===== config.mk =====
export PLATFORM = asap7
export DESIGN_NAME = spi_cmd_master
export DESIGN_NICKNAME = d
export VERILOG_FILES = /design/src/rtl/spi_cmd_master.sv
export SDC_FILE = /design/constraint.sdc
export NUM_CORES = 1
export LEC_CHECK = 0
export ABC_AREA = 1
export BUFFER_PORTS_ARGS = -buffer_cell BUFx2_ASAP7_75t_R
export CAP_MARGIN = 20
export CORE_UTILIZATION = 35
export CORNER = TC
export DETAILED_ROUTE_END_ITERATION = 8
export PLACE_DENSITY = 0.67
export SYNTH_ARGS = -nofsm -noshare
export SYNTH_HDL_FRONTEND = slang
export SYNTH_SLANG_ARGS = --single-unit

===== constraint.sdc =====
# times in ps, capacitances in fF
create_clock -name sys_clk -period 251 [get_ports sys_clk]
set_input_delay 50.2 -clock sys_clk [delete_from_list [all_inputs] [get_ports sys_clk]]
set_output_delay 50.2 -clock sys_clk [all_outputs]
set_load 0.5 [all_outputs]

===== src/rtl/spi_cmd_master.sv =====
// Two-byte SPI initiator (command byte then data byte) driving the sbasu3_top slave port.
// Build macro SPI_MISO_SYNC_EN inserts a 2-flop miso synchronizer (then CLK_DIV must be >= 3).
module spi_cmd_master #(
   parameter int CLK_DIV    = 4,
   parameter int GAP_CYCLES = 2
) (
   input  logic       sys_clk,
   input  logic       rst,
   input  logic       start,
   input  logic [7:0] cmd,
   input  logic [7:0] data,
   output logic       busy,
   output logic       done,
   output logic [7:0] rx_cmd,
   output logic [7:0] rx_data,
   output logic       ss,
   output logic       sclk,
   output logic       mosi,
   input  logic       miso
);
   typedef enum logic [2:0] {IDLE, CMD_BYTE, CMD_GAP, DATA_BYTE, DATA_GAP} state_t;

   localparam logic [7:0] DIV_LAST = 8'(CLK_DIV - 1);
   localparam logic [7:0] GAP_LAST = 8'(GAP_CYCLES - 1);

   state_t     state, state_nxt;
   logic [7:0] div_cnt, div_nxt;
   logic [2:0] bit_cnt, bit_nxt;
   logic [7:0] tx_sr, tx_nxt;
   logic [7:0] rx_sr, rx_nxt;
   logic [7:0] data_lat, data_lat_nxt;
   logic [7:0] rx_cmd_nxt, rx_data_nxt;
   logic       ss_nxt, sclk_nxt, mosi_nxt, busy_nxt, done_nxt;
   logic       miso_cap;
   logic [7:0] rx_shifted;

`ifdef SPI_MISO_SYNC_EN
   logic [1:0] miso_sync;

   always_ff @(posedge sys_clk) begin
      if (rst) miso_sync <= 2'b00;
      else     miso_sync <= {miso_sync[0], miso};
   end

   assign miso_cap = miso_sync[1];
`else
   assign miso_cap = miso;
`endif

   assign rx_shifted = {rx_sr[6:0], miso_cap};

   always_ff @(posedge sys_clk) begin
      if (rst) begin
         state    <= IDLE;
         div_cnt  <= 8'd0;
         bit_cnt  <= 3'd0;
         tx_sr    <= 8'd0;
         rx_sr    <= 8'd0;
         data_lat <= 8'd0;
         rx_cmd   <= 8'd0;
         rx_data  <= 8'd0;
         ss       <= 1'b0;
         sclk     <= 1'b0;
         mosi     <= 1'b0;
         busy     <= 1'b0;
         done     <= 1'b0;
      end else begin
         state    <= state_nxt;
         div_cnt  <= div_nxt;
         bit_cnt  <= bit_nxt;
         tx_sr    <= tx_nxt;
         rx_sr    <= rx_nxt;
         data_lat <= data_lat_nxt;
         rx_cmd   <= rx_cmd_nxt;
         rx_data  <= rx_data_nxt;
         ss       <= ss_nxt;
         sclk     <= sclk_nxt;
         mosi     <= mosi_nxt;
         busy     <= busy_nxt;
         done     <= done_nxt;
      end
   end

   // Every output is computed one cycle ahead so the pins come straight from flops.
   always_comb begin
      state_nxt    = state;
      div_nxt      = div_cnt;
      bit_nxt      = bit_cnt;
      tx_nxt       = tx_sr;
      rx_nxt       = rx_sr;
      data_lat_nxt = data_lat;
      rx_cmd_nxt   = rx_cmd;
      rx_data_nxt  = rx_data;
      ss_nxt       = ss;
      sclk_nxt     = sclk;
      mosi_nxt     = mosi;
      busy_nxt     = busy;
      done_nxt     = 1'b0;
      case (state)
         IDLE: begin
            if (start) begin
               state_nxt    = CMD_BYTE;
               tx_nxt       = cmd;
               data_lat_nxt = data;
               rx_nxt       = 8'd0;
               div_nxt      = 8'd0;
               bit_nxt      = 3'd0;
               ss_nxt       = 1'b1;
               sclk_nxt     = 1'b0;
               mosi_nxt     = cmd[7];
               busy_nxt     = 1'b1;
            end else begin
               busy_nxt = 1'b0;
            end
         end
         CMD_BYTE, DATA_BYTE: begin
            if (div_cnt != DIV_LAST) begin
               div_nxt = div_cnt + 8'd1;
            end else if (!sclk) begin
               div_nxt  = 8'd0;
               sclk_nxt = 1'b1;
            end else begin
               // End of a high half: sample miso, then either advance the bit or close the byte.
               div_nxt  = 8'd0;
               sclk_nxt = 1'b0;
               rx_nxt   = rx_shifted;
               if (bit_cnt == 3'd7) begin
                  bit_nxt  = 3'd0;
                  ss_nxt   = 1'b0;
                  mosi_nxt = 1'b0;
                  if (state == CMD_BYTE) begin
                     rx_cmd_nxt = rx_shifted;
                     state_nxt  = CMD_GAP;
                  end else begin
                     rx_data_nxt = rx_shifted;
                     state_nxt   = DATA_GAP;
                  end
               end else begin
                  bit_nxt  = bit_cnt + 3'd1;
                  tx_nxt   = {tx_sr[6:0], 1'b0};
                  mosi_nxt = tx_sr[6];
               end
            end
         end
         CMD_GAP: begin
            if (div_cnt == GAP_LAST) begin
               state_nxt = DATA_BYTE;
               div_nxt   = 8'd0;
               bit_nxt   = 3'd0;
               tx_nxt    = data_lat;
               rx_nxt    = 8'd0;
               ss_nxt    = 1'b1;
               mosi_nxt  = data_lat[7];
            end else begin
               div_nxt = div_cnt + 8'd1;
            end
         end
         DATA_GAP: begin
            if (div_cnt == GAP_LAST) begin
               state_nxt = IDLE;
               div_nxt   = 8'd0;
               busy_nxt  = 1'b0;
               done_nxt  = 1'b1;
            end else begin
               div_nxt = div_cnt + 8'd1;
            end
         end
         default: begin
            state_nxt = IDLE;
            div_nxt   = 8'd0;
            bit_nxt   = 3'd0;
            ss_nxt    = 1'b0;
            sclk_nxt  = 1'b0;
            mosi_nxt  = 1'b0;
            busy_nxt  = 1'b0;
         end
      endcase
   end
endmodule


# ---- Yosys cells after proc, flatten, opt, wreduce, memory -nomap -nowiden
# Index checks and enable logic that the tools add are counted.
dict set report op_classes {
  bitwise 5
  reduce_logical 16
  eq_ne 14
  muxes 47
  n_addsub 2
}
# op n
set ops {}
lappend ops {{7-bit 2-to-1 mux} 8}
lappend ops {{7-bit case mux with 3 select lines} 2}
lappend ops {{3-bit 2-to-1 mux} 11}
lappend ops {{8-bit 2-to-1 mux} 3}
lappend ops {{3-bit case mux with 4 select lines} 2}
lappend ops {{8-bit case mux with 3 select lines} 1}
lappend ops {{5-bit AND reduction} 4}
lappend ops {{6-bit AND reduction} 3}
lappend ops {{1-bit 2-to-1 mux} 16}
lappend ops {{2-bit != test (second input constant)} 7}
lappend ops {{8-bit by 1-bit adder with 8-bit output (second input constant)} 1}
lappend ops {{8-bit by 1-bit equality test with 1-bit output (second input constant)} 1}
lappend ops {{8-bit by 2-bit != test with 1-bit output (second input constant)} 1}
lappend ops {{1-bit case mux with 4 select lines} 2}
lappend ops {{3-bit by 2-bit equality test with 1-bit output (second input constant)} 2}
lappend ops {{3-bit equality test (second input constant)} 2}
lappend ops {{1-bit case mux with 3 select lines} 2}
lappend ops {{2-bit OR reduction} 3}
lappend ops {{1-bit NOT} 5}
lappend ops {{2-bit AND reduction} 2}
lappend ops {{3-bit by 1-bit adder with 3-bit output (second input constant)} 1}
lappend ops {{3-bit by 1-bit equality test with 1-bit output (second input constant)} 1}
lappend ops {{3-bit zero test} 1}
lappend ops {{3-bit AND reduction} 1}
lappend ops {{other kinds (2)} 2}
dict set report word_totals {
  reg_bits 57
  word_cells 97
  in_bits 20
}

# ---- Logic depth before layout (Yosys ltp)
# Gate-level depths: netlist (run 1).
dict set report logic_depth {
  depth_word 6
  mapped_depth 9
  mapped_depth_nobuf 8
}

# ---- Worst setup path before layout (run 1)
# Ideal clock, no wire load.
dict set report synth_timing {
  path_type {flip-flop to flip-flop}
  startpoint {reg div_cnt[6]}
  endpoint {reg state[1]}
  stages_incl_launch_ff 8
  setup_ps 21.5
  setup_slack_ps -20.9
  period_less_slack_ps 271.9
  path_buffers 0
  required_ps 229.5
  arrival_time_ps 250.4
  cell_sequence {DFFHQNx1 -> NAND2x1 -> NOR2x2 -> AOI21x1 -> NOR2x2 -> NAND2x1 -> OAI21x1 -> AOI21x1}
}
dict set report synth_between {
  elab_chain_len 3
  word_cells_on_any_way 6
}
# item line_no
set synth_rtl {}
lappend synth_rtl {{start: declaration} 27} ;# logic [7:0] div_cnt, div_nxt;
lappend synth_rtl {{start signal: assignment} 69} ;# div_cnt <= div_nxt;
lappend synth_rtl {{8-bit by 1-bit equality test with 1-bit output / 8-bit by 2-bit != test with 1-bit output (equally long branches)} {146, 159, 117}}
lappend synth_rtl {{2-bit != test (no line)} --}
lappend synth_rtl {{6-bit AND reduction (no line) (*)} --}
lappend synth_rtl {{end signal: assignment} 68} ;# state <= state_nxt;
lappend synth_rtl {{end: declaration} 26} ;# state_t state, state_nxt;
# Every way passes the cells marked *; elsewhere a longest branch is shown, timed or not.
# A chain may end at the register's enable or synchronous reset.

# ---- Worst setup path after layout (run 1)
dict set report layout_timing {
  startpoint {reg state[0]}
  endpoint {reg tx_sr[0]}
}
dict set report layout_between {
  elab_chain_len 4
  word_cells_on_any_way 13
}
# item line_no
set layout_rtl {}
lappend layout_rtl {{3-bit by 1-bit equality test with 1-bit output / 3-bit by 2-bit equality test with 1-bit output (equally long branches)} 99} ;# case (state)
lappend layout_rtl {{2-bit OR reduction} 99}
lappend layout_rtl {{2-bit != test (no line) / 3-bit nonzero test (equally long branches)} --}
lappend layout_rtl {{6-bit AND reduction (no line)} --}
lappend layout_rtl {{end signal: assignment} 71} ;# tx_sr <= tx_nxt;
lappend layout_rtl {{end: declaration} 29} ;# logic [7:0] tx_sr, tx_nxt;
# Several ways; a longest one is shown, not always the timed one.

==> flow_summary.ini, run 1 <==
[outcome]
status = complete, but fails checks
violations = negative setup slack

[power_and_ir_drop]
p_leak_nw = 60.8
vdd_drop_max_mv = 5.47
power-per-cell-area_nw_per_um2 = 22200
finalPower_mw = 1.41

[setup_path]
slowest_stage = DFFHQNx1
cp_data_arrival_time_ps = 308
critPathRequiredTime_ps = 305
r2r-start = state[0]
endpoint_kind = register
crit_fanout = 5
max_stage_delay_ps = 65
cp_cell_sequence = BUFx6f -> NOR2x2 -> INVx5 -> AOI21x1 -> BUFx3 -> NOR2x2 -> BUFx6f -> NAND3x2 -> AOI21x1
crit_path_start_kind = register
critical_path_class = reg2reg
r2r_cells = 9
rr_endpoint = tx_sr[0]
reg2reg_slack_ps = -3

[sta]
fin_skew_ps = 4.21
tightest_slew_ps = 83.8
setup_viol = 7
fmax_mhz = 3940
setup_slack_ps = -2.76
final.period_utilization = 1.01
post-route-min-period_ps = 254
rsz0062_at_grt = yes
finalHoldViolations = 0
slew_headroom = 0.738
setup-tns-final_ps = -8.02
drv_slew = 0

[clock_network]
cts_buffers = 9
htree_levels = 3
clk_path_buf_depth = 2
clock-root-buffer = BUFx4
cts_sinks = 57
cts_tree = built
clk_pin_slew_ps = 22
clk_latency_ps = 63

[synth]
synth.area.top_cells = DFFHQNx1, AOI21x1, NAND3x1
yosysSeqAreaShare = 0.340
synth_most_common_cell = DFFHQNx1
syn-cell-area_um2 = 48.9
synth_area_leader_cell = DFFHQNx1
synth_top_area_frac = 0.340
ys_ff_latch = 57
synthDistinctLibCells = 30
synth_fp_nets = 409
synth_ff_type = DFFHQNx1
synthArstFlopShare = 0
syn_avg_cell_area_um2 = 0.126
synthCells = 389
synth_common_cells = DFFHQNx1, AOI21x1, INVx1
ys_warn_count = 1

[final_layout]
layout-drive-gt1-share = 0.411
fin_area_um2 = 63.5
antennaDiodeCount = 0
utilization = 0.464
syn_to_final_growth_pct = 29.7
layout.nets = 514
n_fill_cell = 669

[run]
max_cap_violations = 0

[global_routing]
grt_pass1_wl_mm = 1.69
gr-total-overflow = 0
grt_max_degree = 17
first_global_vias = 3640
grt_usage = 0.0679

[detailed_routing]
wl_m2_um = 418
vias = 3610
dr.first_iter.drc_count = 72
ant_nets = 0
dr_wl_m3_um = 490
first_pass_iters = 4
drc = 0
highest_layer = M5
detail_route.wl_per_cell_um = 1.71
viasPerCell = 6.17
wl_mm = 1.00
route.m4.wl_um = 74

[hold_path]
hold_end = data_lat[3]
min_path_cells = 2
min_from = data[3]
hold_path.class = in2reg

[placed_design]
gp_congestion = 0.585
place_hpwl_um = 749
pre_cts_slack_ps = -10.9
postPlaceCellArea_um2 = 58.6
io_buffers = 40

[die]
die_x_um = 13.8
initial_utilization = 0.358
io_pins = 41
die_y_um = 13.8
rows = 43
dieArea_um2 = 191
core-area_um2 = 137
==> worst max-delay path, delay by kind of cell (launching register included) <==
kind                   cells  cell delay, ps
AOI/OAI and AO/OA          2              33
buffers and inverters      4              94
DFF                        1              65
and+or+nand+nor            3              50
==> placed cells by master (no fill, tap or decap), drive strengths merged <==
master and count:
AOI21 49, AND4 1, AND2 5, OR4 6, XNOR2 1, XOR2 2
NAND3 21, AO22 1, NOR2 30, DFFHQN 57, OAI21 17, AOI22 1
INV 57, OR3 10, AND3 27, OA21 28, AO21 16, OA211 8
BUF 125, NOR3 1, AOI211 2, NAND2 34
==> cell families (layout without fill, tap and decap cells) <==
logic type                after synthesis  in the layout  share of synthesized area
xor gates and xnor gates                3              3                    0.00983
and+or+nand+nor                       135            135                      0.286
buffers and inverters                  72            182                     0.0888
DFF                                    57             57                      0.340
AOI/OAI and AO/OA                     122            122                      0.276
==> worst max-delay path by stage <==
stage	startpoint	end	slack [ps]	depth (start not counted)
6_report	state[0]	tx_sr[0]	-3	9
5_1_grt	state[0]	tx_sr[0]	-11	9
3_3_place_gp	state[2]	tx_sr[2]	-8	8
3_5_place_dp	state[2]	tx_sr[5]	-11	8
2_1_floorplan	div_cnt[6]	rx_data[4]	-20	7
4_1_cts	div_cnt[1]	bit_cnt[1]	-2	9
==> routing by layer <==
metal  up-vias  global-route usage
M1        1508                   -
M2        1940               0.148
M3         138               0.136
M4          24              0.0291
M5           0              0.0170
M6           0                   0
M7           -                   0
==> through the flow <==
step           cells  hold slack [ps]
6_report         585             16.6
2_1_floorplan    389             62.1
5_1_grt          585             12.4
3_3_place_gp     552             66.2
3_5_place_dp     552             66.2
4_1_cts          580             14.9
==> layout make-up <==
cell class	instances	area [um2]	share of cell area
inverter	54	2.67	0.0420
clock inverter	3	0.219	0.00345
sequential	57	16.6	0.262
multi-input combinational	260	29.4	0.463
clock buffer	13	1.75	0.0276
tap	86	2.51	0.0395
timing repair buffer	112	10.3	0.163
==> where the power goes <==
group          total (mW)  internal, mW  switching (mW)
sequential          0.364         0.340          0.0241
combinational       0.803         0.350           0.453
clock               0.241         0.136           0.105
==> what timing repair did <==
item,4_1_cts,5_1_grt
gates resized for setup,11,13
pin swaps,12,28
setup buffers,10,4
hold buffers,0,0
cloned,2,1
setup endpoints to repair,33,45
==> registers in the layout, indices dropped and copies added (netlist names) <==
name	cells
rx_cmd	8
sclk	1
ss	1
tx_sr	7
rx_sr	7
rx_data	8
busy	1
mosi	1
state	3
div_cnt	8
bit_cnt	3
data_lat	8
done	1
Power figures use the tool's default switching activity.
==> inputs of run 2 (changes only) <==
- CTS_BUF_LIST: not set -> BUFx4_ASAP7_75t_R
==> run 2 against run 1 <==
The run still ends with negative setup slack unresolved. Critical path type unchanged. Largest power group unchanged. Sequential cell count is the same. Via count grew 1.1%. Clock power shrank 23%. Utilization shrank 0.28 points. Wire length shrank 0.20%. Count of clock-buffer cells in the layout shrank 3. Non-clock buffer count shrank 1. Cell area shrank 0.60%. Clock skew shrank 0.27 ps. Die area is the same. Sequential share of layout area grew 0.16 points. Cell count shrank 0.17%.
==> flow_summary.ini, run 2 (synthesized netlist as in run 1, its figures left out) <==
[outcome]
status = complete, but fails checks
violations = negative setup slack

[final_layout]
syn_to_final_growth_pct = 28.9
utilization = 0.462
layout-drive-gt1-share = 0.416
antennaDiodeCount = 0
final_cell_mix = DFFHQNx1, BUFx3, AOI21x1
layout.nets = 513
final_common_cell = DFFHQNx1

[die]
dieArea_um2 = 191
rows = 43
core-area_um2 = 137
initial_utilization = 0.358
die_x_um = 13.8
die_y_um = 13.8
io_pins = 41

[power_and_ir_drop]
p_leak_nw = 59.8
finalPower_mw = 1.36
power-per-cell-area_nw_per_um2 = 21500
vdd_drop_max_mv = 5.44

[detailed_routing]
dr.first_iter.drc_count = 64
detail_route.wl_per_cell_um = 1.71
viasPerCell = 6.25
drc = 0
ant_nets = 0
vias = 3650
dr_wl_m3_um = 493
first_pass_iters = 3
wl_mm = 1.00
wl_m2_um = 410
route.m4.wl_um = 71

[sta]
slew_headroom = 0.732
drv_slew = 0
fin_skew_ps = 3.94
fmax_mhz = 3940
tightest_slew_ps = 85.7
setup_viol = 5
rsz0062_at_grt = yes
setup-tns-final_ps = -8.07
post-route-min-period_ps = 254
setup_slack_ps = -2.54
finalHoldViolations = 0
final.period_utilization = 1.01

[placed_design]
place_hpwl_um = 749
io_buffers = 40
gp_congestion = 0.585

[setup_path]
cp_data_arrival_time_ps = 308
crit_path_start_kind = register
reg2reg_slack_ps = -3
critical_path_class = reg2reg
endpoint_kind = register
crit_fanout = 5
critPathRequiredTime_ps = 306

[global_routing]
grt_max_degree = 17
grt_pass1_wl_mm = 1.67
first_global_vias = 3578
grt_usage = 0.0671
gr-total-overflow = 0

[clock_network]
clock-root-buffer = BUFx4
cts_buffers = 9
clk_latency_ps = 63
clk_path_buf_depth = 2
cts_sinks = 57
htree_levels = 3
clk_pin_slew_ps = 21
cts_tree = built

[run]
max_cap_violations = 0

[hold_path]
hold_path.class = in2reg
run 2: area by class of cell:
type	count	area [um2]
Tap cell	86	2.51
Clock buffer	10	1.02
Timing Repair Buffer	111	10.2
Multi-Input combinational cell	260	29.7
Inverter	54	2.65
Fill cell	677	73.6
Sequential cell	57	16.6
Clock inverter	6	0.423
run 2: stage by stage:
step / setup WS [ps] / std cells / instance area (um2) / hold slack, ps
floorplan: -20.4 / 389 / 49.4 / 62.1
global placement: -7.72 / 552 / 58.6 / 66.2
detailed placement: -10.9 / 552 / 58.6 / 66.2
CTS: -2.35 / 580 / 61.7 / 14.6
global route: -10.8 / 584 / 63.1 / 12.5
finish: -2.54 / 584 / 63.1 / 17.0
run 2: critical path, stage by stage (launching register included):
cell	delay [ps]
DFFHQNx1	65
BUFx6f	29
NOR2x2	17
INVx5	8
AOI21x1	20
BUFx3	28
NOR2x2	19
BUFx6f	29
NAND3x2	14
AOI21x1	13
run 2: path summary, 6_finish.rpt:
| kind | startpoint | to | depth (start not counted) |
|---|---|---|---|
| worst max-delay path | state[0] | tx_sr[0] | 9 |
| worst min-delay path | data[6] | data_lat[6] | 2 |
| worst max register to register | state[0] | tx_sr[0] | 9 |
| worst min register to register | tx_sr[2] | tx_sr[2] | 3 |
run 2: repair_timing:
item,4_1_cts,5_1_grt
hold endpoints to repair,0,0
pin swaps,12,36
setup buffers,10,4
hold buffers,0,0
resized for setup,11,13
endpoints found under the setup margin,33,44
cloned,2,0
run 2: layer usage:
| metal | part of all wire | up-vias | GRT usage |
|---|---|---|---|
| M7 | 0 | - | 0 |
| M6 | 0 | 0 | 0 |
| M5 | 0.024 | 0 | 0.0228 |
| M4 | 0.071 | 25 | 0.0229 |
| M3 | 0.49 | 137 | 0.134 |
| M2 | 0.41 | 1984 | 0.148 |
| M1 | - | 1504 | - |
run 2: power by group:
part           internal (mW)  total, mW  switching (mW)
combinational          0.350      0.807           0.458
clock                 0.0796      0.185           0.105
sequential             0.340      0.364          0.0239
total                  0.769       1.36           0.587
==> inputs of run 3 (changes only) <==
- BUFFER_PORTS_ARGS: -buffer_cell BUFx2_ASAP7_75t_R -> not set
- DONT_BUFFER_PORTS: not set -> 1
- GPL_TIMING_DRIVEN: not set -> 0
- PLACE_DENSITY: 0.67 -> 0.64
==> run 3 against run 2 <==
The run still ends with negative setup slack unresolved. Cell area fell by 2.5%. Die area did not move. First-iteration DRC count rose by 33%. Total power fell by 2.8%. Critical path type unchanged. Critical endpoint is now rx_sr[2].
==> flow_summary.ini, run 3 (synthesized netlist as in run 1, its figures left out) <==
[power_and_ir_drop]
power-per-cell-area_nw_per_um2 = 21400
vdd_drop_max_mv = 6.42
p_leak_nw = 57.8

[final_layout]
final_cell_mix = DFFHQNx1, AOI21x1, INVx1
final_common_cell = DFFHQNx1
layout-drive-gt1-share = 0.387
syn_to_final_growth_pct = 25.6
n_fill_cell = 635
layout.nets = 477
antennaDiodeCount = 0

[placed_design]
pre_cts_slack_ps = -53.8
gp_congestion = 0.550
place_hpwl_um = 727
io_buffers = 0

[detailed_routing]
ant_nets = 0
wl_mm = 1.04
viasPerCell = 6.65
drc = 0
vias = 3646
detail_route.wl_per_cell_um = 1.90
dr.first_iter.drc_count = 85
first_pass_iters = 2

[setup_path]
crit_fanout = 8
critical_path_class = reg2reg
crit_path_start_kind = register
path_depth = 8
cp_data_arrival_time_ps = 307
endpoint_kind = register
rr_endpoint = rx_sr[2]
r2r-start = state[2]
reg2reg_slack_ps = -9
r2r_cells = 8
slowest_stage = DFFHQNx2
critPathRequiredTime_ps = 298
worst-path-buf-inv = 3
crit_path_start = state[2]
crit_family = buffers and inverters
max_stage_delay_ps = 75
cp_cell_sequence = BUFx6f -> NAND3x2 -> OAI21x1 -> NOR2x2 -> BUFx6f -> BUFx12f -> NAND3x2 -> AOI21x1

[die]
die_x_um = 13.8
core-area_um2 = 137
rows = 43
die_y_um = 13.8
dieArea_um2 = 191
io_pins = 41
initial_utilization = 0.358

[sta]
post-route-min-period_ps = 260
final.hold.worst_slack_ps = 7.67
setup_slack_ps = -8.96
drv_slew = 0
rsz0062_at_grt = yes
slew_headroom = 0.749
tightest_slew_ps = 80.4
fmax_mhz = 3850
final.period_utilization = 1.04
finalHoldViolations = 0
setup-tns-final_ps = -115
setup_viol = 26
fin_skew_ps = 4.07

[clock_network]
cts_tree = built
cts_buffers = 9
clk_latency_ps = 62
clk_pin_slew_ps = 22
clk_path_buf_depth = 2
cts_sinks = 57
htree_levels = 3
clock-root-buffer = BUFx4

[hold_path]
hold_end = rx_cmd[0]
hold_path.class = in2reg
min_from = miso
min_path_cells = 2

[outcome]
status = complete, but fails checks
violations = negative setup slack

[global_routing]
first_global_vias = 3422
grt_pass1_wl_mm = 1.66
gr-total-overflow = 0
grt_max_degree = 11
grt_usage = 0.0679

[run]
max_cap_violations = 0
[run 3: timing repair]
| item | in CTS | in global routing |
|---|---|---|
| hold buffers | 4 | 5 |
| setup buffers | 37 | 10 |
| cloned | 1 | 1 |
| hold endpoints to repair | 5 | 5 |
| endpoints found under the setup margin | 54 | 51 |
| gates resized for setup | 32 | 13 |
| pin swaps | 31 | 22 |
[run 3: how the worst max path moves through the flow]
stage	to
2_1_floorplan	rx_data[4]
3_3_place_gp	rx_data[5]
3_5_place_dp	rx_data[5]
4_1_cts	mosi
5_1_grt	rx_cmd[4]
6_report	rx_sr[2]
[run 3: through the flow]
step,instances,total power [mW],util,cell area (um2)
2_1_floorplan,389,0.897,-,49.4
3_3_place_gp,475,0.954,0.380,51.9
4_1_cts,532,1.27,0.432,59.1
5_1_grt,548,1.37,0.450,61.5
6_report,548,1.32,0.450,61.5
3_5_place_dp,475,0.956,0.380,51.9
[run 3: where the power goes]
part | total, mW | switching [mW] | internal, mW
logic | 0.775 | 0.457 | 0.318
clock network | 0.177 | 0.104 | 0.0728
registers | 0.367 | 0.0266 | 0.340
[run 3: cell type report]
| type | instances | area [um2] | share of cell area |
|---|---|---|---|
| clock inverters | 7 | 0.452 | 0.00735 |
| clock buffers | 9 | 0.919 | 0.0149 |
| well taps | 86 | 2.51 | 0.0408 |
| inverters | 54 | 2.65 | 0.0431 |
| plain buffers | 18 | 2.06 | 0.0334 |
| repair buffers | 57 | 5.76 | 0.0936 |
| multi-input cells | 260 | 30.5 | 0.496 |
| flip-flops and latches | 57 | 16.6 | 0.271 |
[run 3: per-layer routing]
layer | GRT usage | up-vias | routed length (um)
M6 | 0 | 0 | 0
M3 | 0.132 | 181 | 504
M1 | - | 1429 | -
M2 | 0.152 | 2010 | 406
M5 | 0.0204 | 0 | 25
M4 | 0.0268 | 26 | 107
M7 | 0 | - | 0
